This design was run with a modified .lib file in place of the original IHP SG13G2 PDK's. Gate delays, capacitances and power were changed (see the excerpt below), so these are not the results of the original IHP SG13G2. The PDK's .lef, .gds and wire RC files are unchanged.

`src/rtl/ult_min_scheduler_pkg.sv`:
```
// Shared definitions for the min-key scheduler: FSM encoding and a
// constant-evaluable clog2 used to size the grant index.
package ult_min_scheduler_pkg;

  localparam logic [1:0] ST_IDLE  = 2'd0;
  localparam logic [1:0] ST_SCAN  = 2'd1;
  localparam logic [1:0] ST_GRANT = 2'd2;

  function automatic int clog2(input int value);
    int result;
    result = 0;
    while ((32'sd1 <<< result) < value) begin
      result = result + 1;
    end
    return result;
  endfunction

endpackage

```
`src/rtl/ult_min_scheduler_cmp.sv`:
```
// Unsigned less-than comparator; the single compare resource that the
// scheduler time-shares across all requesters.
module ult_cmp #(
  parameter int WIDTH = 8
) (
  input  logic [WIDTH-1:0] in0,
  input  logic [WIDTH-1:0] in1,
  output logic             out
);

  assign out = (in0 < in1);

endmodule

```
`src/rtl/ult_min_scheduler.sv`:
```
// Smallest-key scheduler: snapshots the requests, walks them one per cycle
// through a shared comparator and presents the winner on a valid/ready grant.
module ult_min_scheduler
  import ult_min_scheduler_pkg::*;
#(
  parameter int N     = 4,
  parameter int WIDTH = 8,
  localparam int IDX_W = clog2(N)
) (
  input  logic               CLK,
  input  logic               RESET,
  input  logic [N-1:0]       req,
  input  logic [N*WIDTH-1:0] keys,
  input  logic               grant_ready,
  output logic               grant_valid,
  output logic [IDX_W-1:0]   grant_idx,
  output logic [WIDTH-1:0]   grant_key,
  output logic               busy
);

  localparam logic [IDX_W-1:0] PTR_LAST = IDX_W'(N - 1);
  localparam logic [IDX_W-1:0] PTR_ONE  = IDX_W'(1);

  logic [1:0]         state_r;
  logic [1:0]         state_nxt_s;
  logic [N-1:0]       mask_r;
  logic [N-1:0]       mask_nxt_s;
  logic [N*WIDTH-1:0] keys_r;
  logic [N*WIDTH-1:0] keys_nxt_s;
  logic [IDX_W-1:0]   ptr_r;
  logic [IDX_W-1:0]   ptr_nxt_s;
  logic [IDX_W-1:0]   best_idx_r;
  logic [IDX_W-1:0]   best_idx_nxt_s;
  logic [WIDTH-1:0]   best_key_r;
  logic [WIDTH-1:0]   best_key_nxt_s;
  logic               best_valid_r;
  logic               best_valid_nxt_s;
  logic               grant_valid_r;
  logic [IDX_W-1:0]   grant_idx_r;
  logic [WIDTH-1:0]   grant_key_r;
  logic               busy_r;
  logic [WIDTH-1:0]   cur_key_s;
  logic               lt_s;
  logic               take_s;

  assign cur_key_s = keys_r[ptr_r*WIDTH +: WIDTH];

  ult_cmp #(
    .WIDTH (WIDTH)
  ) u_cmp (
    .in0 (cur_key_s),
    .in1 (best_key_r),
    .out (lt_s)
  );

  // Strict less-than keeps the earlier (lower-index) winner on ties.
  assign take_s = mask_r[ptr_r] && (!best_valid_r || lt_s);

  // Next-state, snapshot and best-so-far update logic.
  always_comb begin
    state_nxt_s      = state_r;
    mask_nxt_s       = mask_r;
    keys_nxt_s       = keys_r;
    ptr_nxt_s        = ptr_r;
    best_idx_nxt_s   = best_idx_r;
    best_key_nxt_s   = best_key_r;
    best_valid_nxt_s = best_valid_r;
    case (state_r)
      ST_IDLE: begin
        if (req != {N{1'b0}}) begin
          state_nxt_s      = ST_SCAN;
          mask_nxt_s       = req;
          keys_nxt_s       = keys;
          ptr_nxt_s        = {IDX_W{1'b0}};
          best_valid_nxt_s = 1'b0;
        end else begin
          state_nxt_s = ST_IDLE;
        end
      end
      ST_SCAN: begin
        if (take_s) begin
          best_idx_nxt_s   = ptr_r;
          best_key_nxt_s   = cur_key_s;
          best_valid_nxt_s = 1'b1;
        end else begin
          best_valid_nxt_s = best_valid_r;
        end
        if (ptr_r == PTR_LAST) begin
          state_nxt_s = ST_GRANT;
        end else begin
          ptr_nxt_s = ptr_r + PTR_ONE;
        end
      end
      ST_GRANT: begin
        if (grant_valid_r && grant_ready) begin
          state_nxt_s = ST_IDLE;
        end else begin
          state_nxt_s = ST_GRANT;
        end
      end
      default: begin
        state_nxt_s = ST_IDLE;
      end
    endcase
  end

  // State, snapshot and registered grant outputs.
  always_ff @(posedge CLK) begin
    if (RESET) begin
      state_r       <= ST_IDLE;
      mask_r        <= {N{1'b0}};
      keys_r        <= {(N*WIDTH){1'b0}};
      ptr_r         <= {IDX_W{1'b0}};
      best_idx_r    <= {IDX_W{1'b0}};
      best_key_r    <= {WIDTH{1'b0}};
      best_valid_r  <= 1'b0;
      grant_valid_r <= 1'b0;
      grant_idx_r   <= {IDX_W{1'b0}};
      grant_key_r   <= {WIDTH{1'b0}};
      busy_r        <= 1'b0;
    end else begin
      state_r       <= state_nxt_s;
      mask_r        <= mask_nxt_s;
      keys_r        <= keys_nxt_s;
      ptr_r         <= ptr_nxt_s;
      best_idx_r    <= best_idx_nxt_s;
      best_key_r    <= best_key_nxt_s;
      best_valid_r  <= best_valid_nxt_s;
      grant_valid_r <= (state_nxt_s == ST_GRANT);
      busy_r        <= (state_nxt_s != ST_IDLE);
      // Grant payload is captured once, on the final scan step, then held.
      if ((state_r == ST_SCAN) && (state_nxt_s == ST_GRANT)) begin
        grant_idx_r <= best_idx_nxt_s;
        grant_key_r <= best_key_nxt_s;
      end else begin
        grant_idx_r <= grant_idx_r;
        grant_key_r <= grant_key_r;
      end
    end
  end

  assign grant_valid = grant_valid_r;
  assign grant_idx   = grant_idx_r;
  assign grant_key   = grant_key_r;
  assign busy        = busy_r;

endmodule

```
`config.mk`:
```
export PLATFORM = ihp-sg13g2
export DESIGN_NAME = ult_min_scheduler
export DESIGN_NICKNAME = d
export VERILOG_FILES = /design/src/rtl/ult_min_scheduler_pkg.sv /design/src/rtl/ult_min_scheduler_cmp.sv /design/src/rtl/ult_min_scheduler.sv
export SDC_FILE = /design/constraint.sdc
export NUM_CORES = 1
export LEC_CHECK = 0
export ABC_AREA = 1
export BUFFER_PORTS_ARGS = -buffer_cell sg13g2_buf_2
export CORE_MARGIN = 17
export CORE_UTILIZATION = 61
export DETAILED_ROUTE_END_ITERATION = 8
export GPL_ROUTABILITY_DRIVEN = 0
export LIB_FILES = /design/modified/sg13g2_stdcell_typ_1p20V_25C.lib
export MAX_ROUTING_LAYER = Metal4
export PLACE_DENSITY = 0.91
export SYNTH_ARGS = -nofsm -noshare
export SYNTH_HDL_FRONTEND = slang
export SYNTH_SLANG_ARGS = --single-unit
```
`constraint.sdc`:
```
create_clock -name CLK -period 3.3 [get_ports CLK]
set_clock_uncertainty 0.2 [all_clocks]
set_input_delay 0.33 -clock CLK [delete_from_list [all_inputs] [get_ports CLK]]
set_output_delay 0.33 -clock CLK [all_outputs]
set_load 0.03 [all_outputs]
```
`ihp-sg13g2_excerpts/config.mk`:
```
# Excerpt of ihp-sg13g2/config.mk
# The design's config.mk overrides what is set with ?=.
export DONT_USE_CELLS += \
sg13g2_lgcp_1 \
sg13g2_sighold \
sg13g2_slgcp_1 \
sg13g2_dfrbp_2
export CORE_MARGIN ?= 17.5
export PLACE_DENSITY ?= 0.65
export MIN_ROUTING_LAYER    ?= Metal2
export MAX_ROUTING_LAYER    ?= Metal5
```
`ihp-sg13g2_excerpts/tech.lef`:
```
# Excerpt of ihp-sg13g2/lef/sg13g2_tech.lef
LAYER Metal2
  TYPE ROUTING ;
  DIRECTION VERTICAL ;
  PITCH 0.48 ;
  WIDTH 0.20 ;
END Metal2
LAYER Metal3
  TYPE ROUTING ;
  DIRECTION HORIZONTAL ;
  PITCH 0.42 ;
  WIDTH 0.20 ;
END Metal3
LAYER Metal4
  TYPE ROUTING ;
  DIRECTION VERTICAL ;
  PITCH 0.48 ;
  WIDTH 0.20 ;
END Metal4
LAYER Metal5
  TYPE ROUTING ;
  DIRECTION HORIZONTAL ;
  PITCH 0.42 ;
  WIDTH 0.20 ;
END Metal5
# Excerpt of ihp-sg13g2/lef/sg13g2_stdcell.lef
SITE CoreSite
  CLASS CORE ;
  SIZE 0.48 BY 3.78 ;
END CoreSite
```
`ihp-sg13g2_excerpts/setRC.tcl`:
```
# Excerpt of ihp-sg13g2/setRC.tcl
# kohm/um and pF/um, for estimates until the routed wires are extracted.
set_layer_rc -layer Metal2 -resistance 2.53519E-03 -capacitance 1.69121E-04
set_layer_rc -layer Metal3 -resistance 1.54329E-03 -capacitance 1.82832E-04
set_layer_rc -layer Metal4 -resistance 6.31424E-04 -capacitance 1.66454E-04
set_layer_rc -layer Metal5 -resistance 6.84051E-04 -capacitance 8.57431E-05
set_wire_rc -signal -resistance 2.07259E-03 -capacitance 1.73072E-04
set_wire_rc -clock -resistance 2.48603E-03 -capacitance 1.44812E-04
```
`ihp-sg13g2_excerpts/modified/cells.lib`:
```
/* modified .lib (not the original values) */
/* An excerpt, not the whole library; the values are the modified ones that the flow read. Cells:
   for some kinds of gate, the type with the most instances after synthesis of the first run. Some
   cells of the worst setup path after synthesis of the first run are included. Delay tables are
   given for some arcs of that path, cut to the rows and columns near its slews and loads. The other
   tables are samples, cut to their first index points. Everything else is left out. */
/* /design/modified/sg13g2_stdcell_typ_1p20V_25C.lib (modified) */
library (sg13g2_stdcell_typ_1p20V_25C) {
  delay_model : table_lookup;
  capacitive_load_unit (1,pf);
  leakage_power_unit : "1pW";
  time_unit : "1ns";
  voltage_unit : "1V";
  nom_voltage : 1.2;
  power_lut_template (POWER_7x7ds1) {
    variable_1 : input_transition_time;
    variable_2 : total_output_net_capacitance;
  }
  lu_table_template (TIMING_DELAY_7x7ds1) {
    variable_1 : input_net_transition;
    variable_2 : total_output_net_capacitance;
  }
  power_lut_template (passive_POWER_7x1ds1) {
    variable_1 : input_transition_time;
  }
  cell (sg13g2_a21oi_1) {
    area : 9.072;
    cell_leakage_power : 120.201;
    pin (Y) {
      direction : "output";
      function : "!((A1*A2)+B1)";
      timing () {
        related_pin : "A1";
        timing_sense : negative_unate;
        timing_type : combinational;
        cell_fall (TIMING_DELAY_7x7ds1) {
          index_1 ("0.0186, 0.0966");
          index_2 ("0.001, 0.0234, 0.039");
          values ( \
            "0.0308, 0.104736, 0.154676", \
            "0.0535334, 0.137504, 0.187895" \
          );
        }
      }
      internal_power () {
        related_pin : "B1";
        rise_power (POWER_7x7ds1) {
          index_1 ("0.0186, 0.0966");
          index_2 ("0.001, 0.0234");
          values ( \
            "0.00341741, 0.00409925", \
            "0.00332683, 0.00372002" \
          );
        }
      }
    }
    pin (A1) {
      direction : "input";
      capacitance : 0.0039181;
    }
    pin (A2) {
      direction : "input";
      capacitance : 0.00396434;
    }
    pin (B1) {
      direction : "input";
      capacitance : 0.00374178;
    }
  }
  cell (sg13g2_buf_1) {
    area : 7.2576;
    cell_leakage_power : 93.7694;
    pin (X) {
      direction : "output";
      function : "A";
    }
    pin (A) {
      direction : "input";
      capacitance : 0.00276134;
    }
  }
  cell (sg13g2_buf_8) {
    area : 23.5872;
    pin (X) {
      direction : "output";
      function : "A";
      timing () {
        related_pin : "A";
        timing_sense : positive_unate;
        timing_type : combinational;
        cell_rise (TIMING_DELAY_7x7ds1) {
          index_1 ("0.0186, 0.0966, 0.174");
          index_2 ("0.001, 0.1872");
          values ( \
            "0.0480485, 0.110691", \
            "0.0805635, 0.144218", \
            "0.101717, 0.16706" \
          );
        }
      }
    }
    pin (A) {
      direction : "input";
      capacitance : 0.0104503;
    }
  }
  cell (sg13g2_dfrbpq_1) {
    area : 48.9888;
    cell_leakage_power : 326.73;
    pin (Q) {
      direction : "output";
      function : "IQ";
      timing () {
        related_pin : "CLK";
        timing_sense : non_unate;
        timing_type : rising_edge;
        cell_rise (TIMING_DELAY_7x7ds1) {
          index_1 ("0.0186, 0.0966, 0.174");
          index_2 ("0.039, 0.0648");
          values ( \
            "0.211898, 0.269394", \
            "0.242507, 0.299717", \
            "0.262937, 0.320138" \
          );
        }
      }
    }
    pin (CLK) {
      direction : "input";
      capacitance : 0.0034898;
      internal_power () {
        rise_power (passive_POWER_7x1ds1) {
          index_1 ("0.0186, 0.0966");
          values ( \
            "0.0159074, 0.0153511" \
          );
        }
      }
    }
    pin (D) {
      direction : "input";
      capacitance : 0.00178872;
    }
    pin (RESET_B) {
      direction : "input";
      capacitance : 0.00640919;
    }
    ff (IQ,IQN) {
      clear : "RESET_B'";
      clocked_on : "CLK";
      next_state : "D";
    }
  }
  cell (sg13g2_inv_1) {
    area : 5.4432;
    cell_leakage_power : 81.2741;
    pin (Y) {
      direction : "output";
      function : "!(A)";
    }
    pin (A) {
      direction : "input";
      capacitance : 0.00298215;
    }
  }
  cell (sg13g2_inv_2) {
    area : 7.2576;
    pin (Y) {
      direction : "output";
      function : "!(A)";
      timing () {
        related_pin : "A";
        timing_sense : negative_unate;
        timing_type : combinational;
        cell_fall (TIMING_DELAY_7x7ds1) {
          index_1 ("0.0186, 0.0966, 0.174");
          index_2 ("0.001, 0.0468, 0.078");
          values ( \
            "0.0176489, 0.0731002, 0.108279", \
            "0.0349025, 0.119594, 0.158141", \
            "0.0438214, 0.154214, 0.199524" \
          );
        }
      }
    }
    pin (A) {
      direction : "input";
      capacitance : 0.00590188;
    }
  }
  cell (sg13g2_nand2_1) {
    area : 7.2576;
    cell_leakage_power : 67.4338;
    pin (Y) {
      direction : "output";
      function : "!(A*B)";
    }
    pin (A) {
      direction : "input";
      capacitance : 0.00277049;
    }
    pin (B) {
      direction : "input";
      capacitance : 0.002859;
    }
  }
  cell (sg13g2_nand2_2) {
    area : 10.8864;
    pin (Y) {
      direction : "output";
      function : "!(A*B)";
      timing () {
        related_pin : "A";
        timing_sense : negative_unate;
        timing_type : combinational;
        cell_fall (TIMING_DELAY_7x7ds1) {
          index_1 ("0.0186, 0.0966, 0.174");
          index_2 ("0.001, 0.0468");
          values ( \
            "0.0285918, 0.132342", \
            "0.0501241, 0.174982", \
            "0.0622732, 0.212018" \
          );
        }
      }
    }
    pin (A) {
      direction : "input";
      capacitance : 0.00536796;
    }
    pin (B) {
      direction : "input";
      capacitance : 0.0054846;
    }
  }
  cell (sg13g2_nor2_2) {
    area : 10.8864;
    cell_leakage_power : 140.982;
    pin (Y) {
      direction : "output";
      function : "!(A+B)";
      timing () {
        related_pin : "A";
        timing_sense : negative_unate;
        timing_type : combinational;
        cell_rise (TIMING_DELAY_7x7ds1) {
          index_1 ("0.0186, 0.0966, 0.174");
          index_2 ("0.001, 0.0234, 0.039");
          values ( \
            "0.0413643, 0.111513, 0.159138", \
            "0.0658645, 0.143743, 0.192204", \
            "0.0783199, 0.168767, 0.220054" \
          );
        }
      }
    }
    pin (A) {
      direction : "input";
      capacitance : 0.00632562;
    }
    pin (B) {
      direction : "input";
      capacitance : 0.00610871;
    }
  }
  cell (sg13g2_o21ai_1) {
    area : 9.072;
    cell_leakage_power : 153.234;
    pin (Y) {
      direction : "output";
      function : "!((A1+A2)*B1)";
      timing () {
        related_pin : "A1";
        timing_sense : negative_unate;
        timing_type : combinational;
        cell_rise (TIMING_DELAY_7x7ds1) {
          index_1 ("0.0186, 0.0966");
          index_2 ("0.001, 0.0234, 0.039");
          values ( \
            "0.0962518, 0.322023, 0.476617", \
            "0.137302, 0.368686, 0.523688" \
          );
        }
      }
      internal_power () {
        related_pin : "B1";
        rise_power (POWER_7x7ds1) {
          index_1 ("0.0186, 0.0966");
          index_2 ("0.001, 0.0234, 0.039");
          values ( \
            "0.00258921, 0.00337439, 0.00336273", \
            "0.00235473, 0.00301353, 0.00307311" \
          );
        }
      }
    }
    pin (A1) {
      direction : "input";
      capacitance : 0.00323669;
    }
    pin (A2) {
      direction : "input";
      capacitance : 0.00320698;
    }
    pin (B1) {
      direction : "input";
      capacitance : 0.00308124;
    }
  }
  cell (sg13g2_or2_1) {
    area : 9.072;
    cell_leakage_power : 134.427;
    pin (X) {
      direction : "output";
      function : "(A+B)";
      timing () {
        related_pin : "A";
        timing_sense : positive_unate;
        timing_type : combinational;
        cell_rise (TIMING_DELAY_7x7ds1) {
          index_1 ("0.0186, 0.0966");
          index_2 ("0.001, 0.0234");
          values ( \
            "0.0496027, 0.10766", \
            "0.0823068, 0.140825" \
          );
        }
      }
    }
    pin (A) {
      direction : "input";
      capacitance : 0.00274031;
    }
    pin (B) {
      direction : "input";
      capacitance : 0.0025498;
    }
  }
  cell (sg13g2_tiehi) {
    area : 7.2576;
    cell_leakage_power : 73.7439;
    pin (L_HI) {
      direction : "output";
      function : "1";
    }
  }
}
```
Results with the modified .lib:
-- Word-level counts from Yosys, hierarchy flattened
Cells that the tools add are included.
- order comparisons: 2
- reduce and logical (&&, ||, !) cells: 12
- shifts and indexed selects: 1
- add/sub/neg operators: 1
- multiplexer cells: 16
- equality and inequality tests: 7
- operators with widths (kind ; number):
    indexed part select 32 x 6 -> 8 bit ; 1
    2-to-1 mux 8 bit ; 2
    2-to-1 mux 2 bit ; 6
    < comparator 8 bit ; 1
    equality test 2 bit (second input constant) ; 3
    != test 2 bit (second input constant) ; 3
    one-hot mux 2 bit (3 select lines) ; 1
    AND reduction 3 bit ; 2
    2-to-1 mux 1 bit ; 4
    one-hot mux 2 bit (2 select lines) ; 1
    nonzero test 2 bit ; 2
    nonzero test 4 bit ; 1
    logical AND 1 bit ; 3
    < comparator 2 x 3 -> 1 bit (second input constant) ; 1
    adder 2 x 1 -> 2 bit (second input constant) ; 1
    binary-select mux 1 bit (select 2 bit) ; 1
    equality test 2 x 1 -> 1 bit (second input constant) ; 1
    zero test 2 bit ; 1
    one-hot mux 1 bit (2 select lines) ; 1
    AND reduction 2 bit ; 1
    zero test 1 bit ; 1
    logical OR 1 bit ; 1
- register bits: 63
- bits of input ports: 39
- logic and storage cells: 50

-- Longest topological paths before layout
Gate-level depths: netlist of the first run.
- word-level depth: 6
- mapped depth: 20
- depth with buffers taken out: 19

-- Modules after synthesis
Synthesis of the first run repeated with hierarchy kept, for this count alone.
- cells, all modules: 401
- area total of the unflattened synthesis: 5766.1 sq um
- modules (own cells, without submodules) (module ; area an instance (sq um) ; seq. area each (sq um) ; instances ; cells each):
    ult_min_scheduler ; 5479.5 ; 3037.3 ; 1 ; 366
    ult_cmp ; 286.6 ; 0.0 ; 1 ; 35

-- Worst setup path before layout of the first run
No wires, ideal clock.
- path kind: register -> register
- start: reg ptr_r[0]
- end: reg grant_idx_r[0] (netlist: grant_idx[0])
- setup slack: 1.825 ns
- library setup time: 0.099 ns
- path buffers: 1
- stages on the path, launching flop included: 21
- data arrival time: 1.176 ns
- path through: dfrbpq_1 > nand2_2 > inv_4 > nand2_2 > nand2_2 > inv_2 > nand2_2 > inv_2 > a21oi_1 > nand2_1 > nand2_2 > nand2_2 > nand2_2 > nand2_2 > nand2_2 > nand2_2 > nand2_2 > buf_8 > nand2_2 > nand2_2 > a21oi_1
- cells in the longest elaborated chain, start to end: 6
- elaborated cells on any way between the ends: 13
- classes of those cells: 1 x order compare; 2 x eq/ne; 1 x shift; 6 x mux; 3 x reduce/logical
- RTL lines (item ; line ; RTL):
    from (decl) ; ult_min_scheduler.sv:30 ; logic [IDX_W-1:0] ptr_r;
    from (signal assigned) ; ult_min_scheduler.sv:113 ; ptr_r <= {IDX_W{1'b0}};
    from (signal assigned) ; ult_min_scheduler.sv:125 ; ptr_r <= ptr_nxt_s;
    indexed part select 32 x 6 -> 8 bit ; ult_min_scheduler.sv:46 ; assign cur_key_s = keys_r[ptr_r*WIDTH +: WIDTH];
    < comparator 8 bit ; ult_min_scheduler_cmp.sv:11 ; assign out = (in0 < in1);
    logical OR 1 bit ; ult_min_scheduler.sv:57 ; assign take_s = mask_r[ptr_r] && (!best_valid_r || lt_s);
    logical AND 1 bit ; ult_min_scheduler.sv:57 ;
    2-to-1 mux 2 bit ; ult_min_scheduler.sv:81 ; if (take_s) begin
    2-to-1 mux 2 bit ; ult_min_scheduler.sv:68 ; case (state_r)
    to (signal assigned) ; ult_min_scheduler.sv:118 ; grant_idx_r <= {IDX_W{1'b0}};
    to (signal assigned) ; ult_min_scheduler.sv:133 ; grant_idx_r <= best_idx_nxt_s;
    to (signal assigned) ; ult_min_scheduler.sv:136 ; grant_idx_r <= grant_idx_r;
    to (decl) ; ult_min_scheduler.sv:39 ; logic [IDX_W-1:0] grant_idx_r;
Parallel ways exist; a longest one is shown, timed or not. The select of a mux whose other input is x is not followed.
A chain may end at the register's enable or synchronous reset.

-- Final worst setup path of the first run
- start: reg ptr_r[0]
- end: reg best_key_r[7]
- cells in the longest elaborated chain, start to end: 6
- elaborated cells on any way between the ends: 8
- classes of those cells: 1 x order compare; 1 x shift; 4 x mux; 2 x reduce/logical
- RTL lines (item ; line ; RTL):
    indexed part select 32 x 6 -> 8 bit ; ult_min_scheduler.sv:46 ;
    < comparator 8 bit ; ult_min_scheduler_cmp.sv:11 ;
    logical OR 1 bit ; ult_min_scheduler.sv:57 ;
    logical AND 1 bit ; ult_min_scheduler.sv:57 ;
    2-to-1 mux 8 bit * ; ult_min_scheduler.sv:81 ;
    2-to-1 mux 8 bit * ; ult_min_scheduler.sv:68 ;
    to (signal assigned) ; ult_min_scheduler.sv:115 ; best_key_r <= {WIDTH{1'b0}};
    to (signal assigned) ; ult_min_scheduler.sv:127 ; best_key_r <= best_key_nxt_s;
    to (decl) ; ult_min_scheduler.sv:34 ; logic [WIDTH-1:0] best_key_r;
Every way passes the cells marked *; elsewhere a longest branch is shown, timed or not. The select of a mux whose other input is x is not followed.

-- Cells and area after synthesis of the first run, for the excerpt's cell types
- instances and area (library cell ; number ; total area (sq um)):
    dfrbpq_1 ; 62 ; 3037.3
    a21oi_1 ; 61 ; 553.4
    inv_1 ; 58 ; 315.7
    o21ai_1 ; 51 ; 462.7
    nand2_1 ; 35 ; 254.0
    nand2_2 ; 33 ; 359.3
    buf_1 ; 16 ; 116.1
    nor2_2 ; 11 ; 119.8
    buf_8 ; 4 ; 94.3
    inv_2 ; 2 ; 14.5
    or2_1 ; 1 ; 9.1
    tiehi ; 1 ; 7.3
    other types (11) ; 43 ; 408.1
    total ; 378 ; 5751.5

-- Slew, load and delay along the worst setup path after synthesis of the first run
No wires, ideal clock.
- path kind: register -> register
- launch clock arrival: 0.0000 ns
- arcs (library cell ; timing arc ; edge in and out ; slew at the input (ns) ; fanout ; output load (pF) ; cell delay (ns) ; arrival at the output (ns)):
    dfrbpq_1 ; CLK to Q ; rise to rise ; 0.0000 ; 8 ; 0.0462 ; 0.2206 ; 0.2206
    nand2_2 ; B to Y ; rise to fall ; 0.1554 ; 5 ; 0.0239 ; 0.1347 ; 0.3553
    inv_4 ; A to Y ; fall to rise ; 0.0978 ; 4 ; 0.0182 ; 0.0500 ; 0.4053
    nand2_2 ; A to Y ; rise to fall ; 0.0404 ; 1 ; 0.0052 ; 0.0448 ; 0.4501
    nand2_2 ; B to Y ; fall to rise ; 0.0334 ; 1 ; 0.0060 ; 0.0379 ; 0.4880
    inv_2 ; A to Y ; rise to fall ; 0.0292 ; 1 ; 0.0053 ; 0.0255 ; 0.5135
    nand2_2 ; A to Y ; fall to rise ; 0.0166 ; 2 ; 0.0100 ; 0.0339 ; 0.5474
    inv_2 ; A to Y ; rise to fall ; 0.0446 ; 2 ; 0.0067 ; 0.0315 ; 0.5789
    a21oi_1 ; A1 to Y ; fall to rise ; 0.0214 ; 1 ; 0.0030 ; 0.0464 ; 0.6252
    nand2_1 ; B to Y ; rise to fall ; 0.0417 ; 1 ; 0.0053 ; 0.0626 ; 0.6879
    nand2_2 ; A to Y ; fall to rise ; 0.0454 ; 1 ; 0.0055 ; 0.0351 ; 0.7230
    nand2_2 ; A to Y ; rise to fall ; 0.0309 ; 1 ; 0.0053 ; 0.0420 ; 0.7650
    nand2_2 ; A to Y ; fall to rise ; 0.0344 ; 1 ; 0.0055 ; 0.0320 ; 0.7970
    nand2_2 ; A to Y ; rise to fall ; 0.0312 ; 1 ; 0.0053 ; 0.0421 ; 0.8391
    nand2_2 ; A to Y ; fall to rise ; 0.0317 ; 2 ; 0.0129 ; 0.0431 ; 0.8822
    nand2_2 ; A to Y ; rise to fall ; 0.0456 ; 1 ; 0.0053 ; 0.0464 ; 0.9287
    nand2_2 ; A to Y ; fall to rise ; 0.0391 ; 2 ; 0.0134 ; 0.0464 ; 0.9751
    buf_8 ; A to X ; rise to rise ; 0.0482 ; 10 ; 0.0530 ; 0.0780 ; 1.0531
    nand2_2 ; A to Y ; rise to fall ; 0.0350 ; 1 ; 0.0053 ; 0.0432 ; 1.0963
    nand2_2 ; A to Y ; fall to rise ; 0.0324 ; 2 ; 0.0102 ; 0.0390 ; 1.1352
    a21oi_1 ; A1 to Y ; rise to fall ; 0.0429 ; 1 ; 0.0018 ; 0.0406 ; 1.1759
- data arrival time: 1.1759 ns
- required time: 3.0010 ns
- setup slack: 1.8252 ns

Results with the modified .lib:
==> results.py, run 1 <==
metrics = {
    "clock_network": {
        "post_cts_resized": 0,
        "cts.sinks": 62,
        "clk-insertion-delay-late_ns": 0.31,
        "root_buffer": "buf_4",
        "cts_tree": "done",
        "postCtsSetupBuffers": 0,
        "hold_buffers": 29,
        "clk_path_buf_depth": 2,
        "clkTransAtPathRegs_ns": 0.03,
        "cts_buffers": 17,
        "htreeDepth": 4,
    },
    "grt": {
        "grt.total_usage_pct": 14.37,
        "grt_max_degree": 17,
        "grt_first_pass_wirelength_um": 19560,
        "gr-total-overflow": 0,
        "first_global_vias": 3036,
        "grt_antenna_before_repair": 0,
    },
    "route": {
        "wl_per_cell_um": 22.08,
        "drc": 0,
        "ant_nets": 0,
        "drt-initial-drc-count": 208,
        "top_layer": "Metal4",
        "wl_metal4_um": 919,
        "wl_metal2_um": 6594,
        "dr.pass1.iters": 5,
        "wl_um": 12080,
        "wl_metal3_um": 4565,
        "vias_per_cell": 5.435,
        "vias": 2973,
    },
    "die": {
        "die-area_mm2": 0.01719,
        "placeableCoreArea_mm2": 0.009117,
        "core.rowCount": 25,
        "die_y_um": 131.1,
        "initial_core_util_pct": 63.08,
        "dieWidth_um": 131.1,
        "io_pins": 51,
        "taps": 0,
    },
    "worst_setup_path": {
        "rr_worst_depth": 19,
        "r2r_slack_ns": 1.26,
        "path_class": "flop to flop",
        "cp.arrival_ns": 2.05,
        "path_max_fanout": 8,
        "cp-startpoint": "ptr_r[0]",
        "startpoint_type": "flop",
        "crit_path_end": "best_key_r[7]",
        "crit-reg2reg-capture": "best_key_r[7]",
        "end_kind": "flop",
        "timing.rr.start": "ptr_r[0]",
        "worstPathRequired_ns": 3.31,
    },
    "synthesis": {
        "synth_area_mm2": 0.005752,
        "avgSynthCellArea_um2": 15.22,
        "yosys_warnings": 1,
        "synth_seq_cells": 62,
        "seq_area_frac_synth_pct": 52.81,
        "syn_inst": 378,
        "yosysUniqueCellTypes": 23,
    },
    "timing": {
        "worst_pin_slew_ns": 0.5284,
        "rsz0062_at_grt": "no",
        "slew_violations": 0,
        "tns_ns": 0,
        "final-setup-viol-count": 0,
        "max_slew_margin_pct": 78.92,
        "fin_crit_sh_pct": 61.78,
        "fin_crit_ns": 2.039,
        "hold_viol_final": 0,
        "drv_fanout": 1,
        "fmax_mhz": 490.5,
    },
    "layout": {
        "layout.cells.non_filler": 547,
        "drive_gt1_share_pct": 22.12,
        "fin_area_mm2": 0.007539,
        "layout_common_cells": "dfrbpq_1, tiehi, a21oi_1",
        "n_antenna_cell": 0,
        "final_nets": 586,
        "syn_to_final_growth_pct": 31.07,
    },
    "power_and_ir_drop": {
        "power_density_mw_per_mm2": 347.9,
        "p_leak_nw": 165.2,
        "irDropWorstVdd_uv": 3542,
    },
    "status": {
        "violations": "fanout limit",
        "status": "complete, but fails checks",
    },
    "placement": {
        "hpwl_um": 8388,
        "dpl.cell_count": 499,
        "postPlaceCellArea_mm2": 0.006655,
        "portBuffers": 50,
    },
    "run": {
        "max-cap-violations": 0,
    },
    "min_path": {
        "hold_class": "input pin to flop",
        "hold_start": "keys[1]",
    },
}
-- layout make-up --
type,count,area [µm²]
clock buffer,19,410.1
inverter,63,362.9
fill,318,1579
timing repair buffer,109,1145
sequential,62,3037
tie,62,450.0
multi-input combinational,232,2134
-- how the worst min path moves through the flow --
stage	endpoint	depth (start not counted)
floorplan	keys_r[10]	2
global placement	mask_r[3]	2
detailed placement	keys_r[1]	2
CTS	keys_r[1]	3
global route	keys_r[1]	3
finish	keys_r[1]	3
-- registers in the layout, indices dropped and copies added (netlist names) --
signal and cells:
mask_r 4, best_key_r 8, busy 1, grant_idx 2, keys_r 32, grant_key 8, best_idx_r 2, state_r 2
best_valid_r 1, ptr_r 2
-- cell families after synthesis --
logic type,share of synthesized area (%)
buffers and inverters,9.969
AND/OR/NAND/NOR,18.36
other,0.1262
AO/OA/AOI/OAI,18.74
flip-flops,52.81
-- worst max-delay path, cell delays in order, from the launching register on --
cell,delay [ns]
dfrbpq_1,0.19
buf_1,0.15
buf_1,0.17
or2_1,0.10
nand3_1,0.11
nand2_1,0.09
nor2_1,0.05
a21oi_1,0.05
nand2_1,0.08
nand2_2,0.05
nand2_2,0.05
nand2_2,0.04
nand2_2,0.05
nand2_2,0.05
nand2_2,0.05
nand2_2,0.06
buf_1,0.20
nand2_1,0.09
nand2_1,0.07
nor2_1,0.04
-- Yosys cell counts --
cell type	n	area, µm²
inv_2	2	14.52
nor3_1	2	18.14
dfrbpq_1	62	3037
or2_1	1	9.072
nand2_1	35	254.0
inv_1	58	315.7
o21ai_1	51	462.7
nand3_1	12	108.9
tiehi	1	7.258
a221oi_1	1	14.52
nor2_1	9	65.32
buf_1	16	116.1
a21oi_2	1	14.52
a21oi_1	61	553.4
a22oi_1	3	32.55
nor2_2	11	119.8
nor4_1	1	10.89
inv_4	3	32.66
nor2b_1	2	18.14
nand2b_2	2	29.03
buf_8	4	94.35
nand2_2	33	359.3
nand2b_1	7	63.50
-- power breakdown --
group          internal [mW]  switching (mW)
Sequential              1.56          0.0218
Combinational          0.133           0.139
Clock                  0.520           0.246
Total                   2.22           0.407
-- stage by stage --
stage / setup WS (ns) / total power, mW / hold WS (ns) / utilization, %
final: 1.261 / 2.623 / 0.04903 / 82.69
after global routing: 1.075 / 2.688 / 0.03363 / 82.69
after CTS: 1.312 / 2.618 / 0.03675 / 82.69
after detailed placement: 1.326 / 1.830 / 0.04683 / 73.00
after global placement: 1.336 / 1.821 / 0.04398 / 73.00
after floorplan: 1.825 / 1.772 / 0.02540 / -
-- layer usage --
metal	global-route usage (%)	vias to the layer above
Metal2	28.67	1327
Metal3	13.50	115
Metal5	-	-
Metal1	-	1531
Metal4	1.236	0
No activity file was read; power rests on OpenSTA's default activity.
==> run 2, diff against run 1 <==
- CORE_UTILIZATION: 61 -> 51
- PLACE_DENSITY: 0.91 -> 0.81
- clock period: 3.3 -> 1.7 ns (I/O delays scaled with it)
Results with the modified .lib:
==> results.py, run 2 (same netlist as run 1, synthesis figures left out) <==
metrics = {
    "status": {
        "status": "complete, but fails checks",
        "violations": "fanout limit",
    },
    "grt": {
        "grt_antenna_before_repair": 0,
        "grt_max_degree": 17,
        "gr-total-overflow": 0,
        "grt.total_usage_pct": 11.89,
        "first_global_vias": 3064,
        "grt_first_pass_wirelength_um": 18840,
    },
    "route": {
        "wl_um": 11930,
        "wl_per_cell_um": 20.63,
        "drt-initial-drc-count": 303,
        "dr.pass1.iters": 4,
        "vias_per_cell": 5.284,
        "ant_nets": 0,
        "vias": 3054,
        "drc": 0,
    },
    "power_and_ir_drop": {
        "irDropWorstVdd_uv": 8340,
        "power_density_mw_per_mm2": 645.5,
        "power_mw": 5.154,
        "p_leak_nw": 255.9,
    },
    "timing": {
        "tns_ns": 0,
        "drv_fanout": 1,
        "whs_ns": 0.05341,
        "worst_pin_slew_ns": 0.3588,
        "setup_ws_ns": 0.03447,
        "final-setup-viol-count": 0,
        "fin_crit_ns": 1.666,
        "max_slew_margin_pct": 85.69,
        "fmax_mhz": 600.4,
        "fin_crit_sh_pct": 97.97,
        "rsz0062_at_grt": "yes",
        "slew_violations": 0,
        "hold_viol_final": 0,
    },
    "die": {
        "initial_core_util_pct": 53.37,
        "placeableCoreArea_mm2": 0.01078,
        "die-area_mm2": 0.01965,
        "io_pins": 51,
        "dieWidth_um": 140.2,
        "die_y_um": 140.2,
        "core.rowCount": 27,
        "taps": 0,
    },
    "layout": {
        "fin_area_mm2": 0.007985,
        "layout.cells.non_filler": 578,
        "mostFrequentLayoutCell": "tiehi",
        "syn_to_final_growth_pct": 38.83,
        "n_antenna_cell": 0,
        "final_nets": 617,
        "fin_util_pct": 74.09,
        "registers.top_by_ff_count": "keys_r",
        "fillers": 470,
        "largest_register_ff_count": 32,
        "layout_common_cells": "tiehi, a21oi_1, dfrbpq_1",
        "drive_gt1_share_pct": 24.39,
    },
    "clock_network": {
        "cts_tree": "done",
        "htreeDepth": 4,
        "clk-insertion-delay-late_ns": 0.31,
        "cts.sinks": 62,
        "cts_buffers": 17,
        "clk_path_buf_depth": 2,
        "clkTransAtPathRegs_ns": 0.03,
        "root_buffer": "buf_4",
    },
    "worst_setup_path": {
        "startpoint_type": "flop",
        "cp-startpoint": "ptr_r[0]",
        "path_class": "flop to flop",
        "worstPathRequired_ns": 1.70,
        "timing.rr.start": "ptr_r[0]",
        "path_max_fanout": 7,
        "cp.arrival_ns": 1.66,
        "end_kind": "flop",
    },
    "run": {
        "max-cap-violations": 0,
    },
    "min_path": {
        "hold_start": "mask_r[3]",
        "hold_class": "flop to flop",
    },
    "placement": {
        "portBuffers": 50,
        "postPlaceCellArea_mm2": 0.006779,
        "pre_cts_ws_ns": -0.01677,
        "dpl.cell_count": 511,
        "hpwl_um": 8558,
    },
}
## run 2: cell types whose count changed in the layout (fill, tap and decap cells not counted), moves of 3 or more
cell           previous run  this run
buf_1                    30        40
nand2_1                  35        32
nand2_2                  33        36
dlygate4sd3_1            29        38
buf_2                    52        57
buf_8                    16        22
## run 2: layout make-up
type | count | area [µm²] | share of cell area [%]
Inverter | 63 | 364.7 | 4.567
Clock buffer | 19 | 410.1 | 5.135
Multi-Input combinational cell | 232 | 2154 | 26.97
Tie cell | 62 | 450.0 | 5.635
Timing Repair Buffer | 140 | 1566 | 19.61
Sequential cell | 62 | 3041 | 38.08
## run 2: repair_timing
item	CTS	global route
hold endpoints to repair	45	0
hold buffers	38	0
gates resized for setup	1	16
setup buffers	0	10
setup endpoints to repair	14	20
pin swaps	0	6
## run 2: critical path, stage by stage (launching register included)
cell and delay (ns):
dfrbpq_2 0.21, nand2_2 0.13, inv_4 0.06, nand2_2 0.05, nand2_2 0.05, inv_2 0.03, nand2_2 0.05, inv_2 0.04
a21oi_1 0.06, nand2_1 0.07, nand2_2 0.04, nand2_2 0.05, nand2_2 0.04, nand2_2 0.05, nand2_2 0.05, nand2_2 0.05
nand2_2 0.07, buf_1 0.09, nand2_2 0.06, nand2_2 0.05, a21oi_1 0.06
## run 2: path summary, 6_finish.rpt
| kind | to | slack [ns] | depth (start not counted) |
|---|---|---|---|
| setup reg to reg | grant_key[6] | 0.03 | 20 |
| hold / removal | mask_r[3] | 0.05 | 2 |
| setup / recovery | grant_key[6] | 0.03 | 20 |
| hold reg to reg | mask_r[3] | 0.05 | 2 |
## run 2: per-layer routing
metal | wire length, µm | GRT usage, %
Metal4 | 680 | 0.2606
Metal5 | 0 | -
Metal3 | 4533 | 11.84
Metal2 | 6712 | 23.57
## run 2: power breakdown
group          total [mW]  internal [mW]  switching [mW]
sequential           3.08           3.04          0.0440
clock                1.48           1.01           0.473
combinational       0.593          0.319           0.273
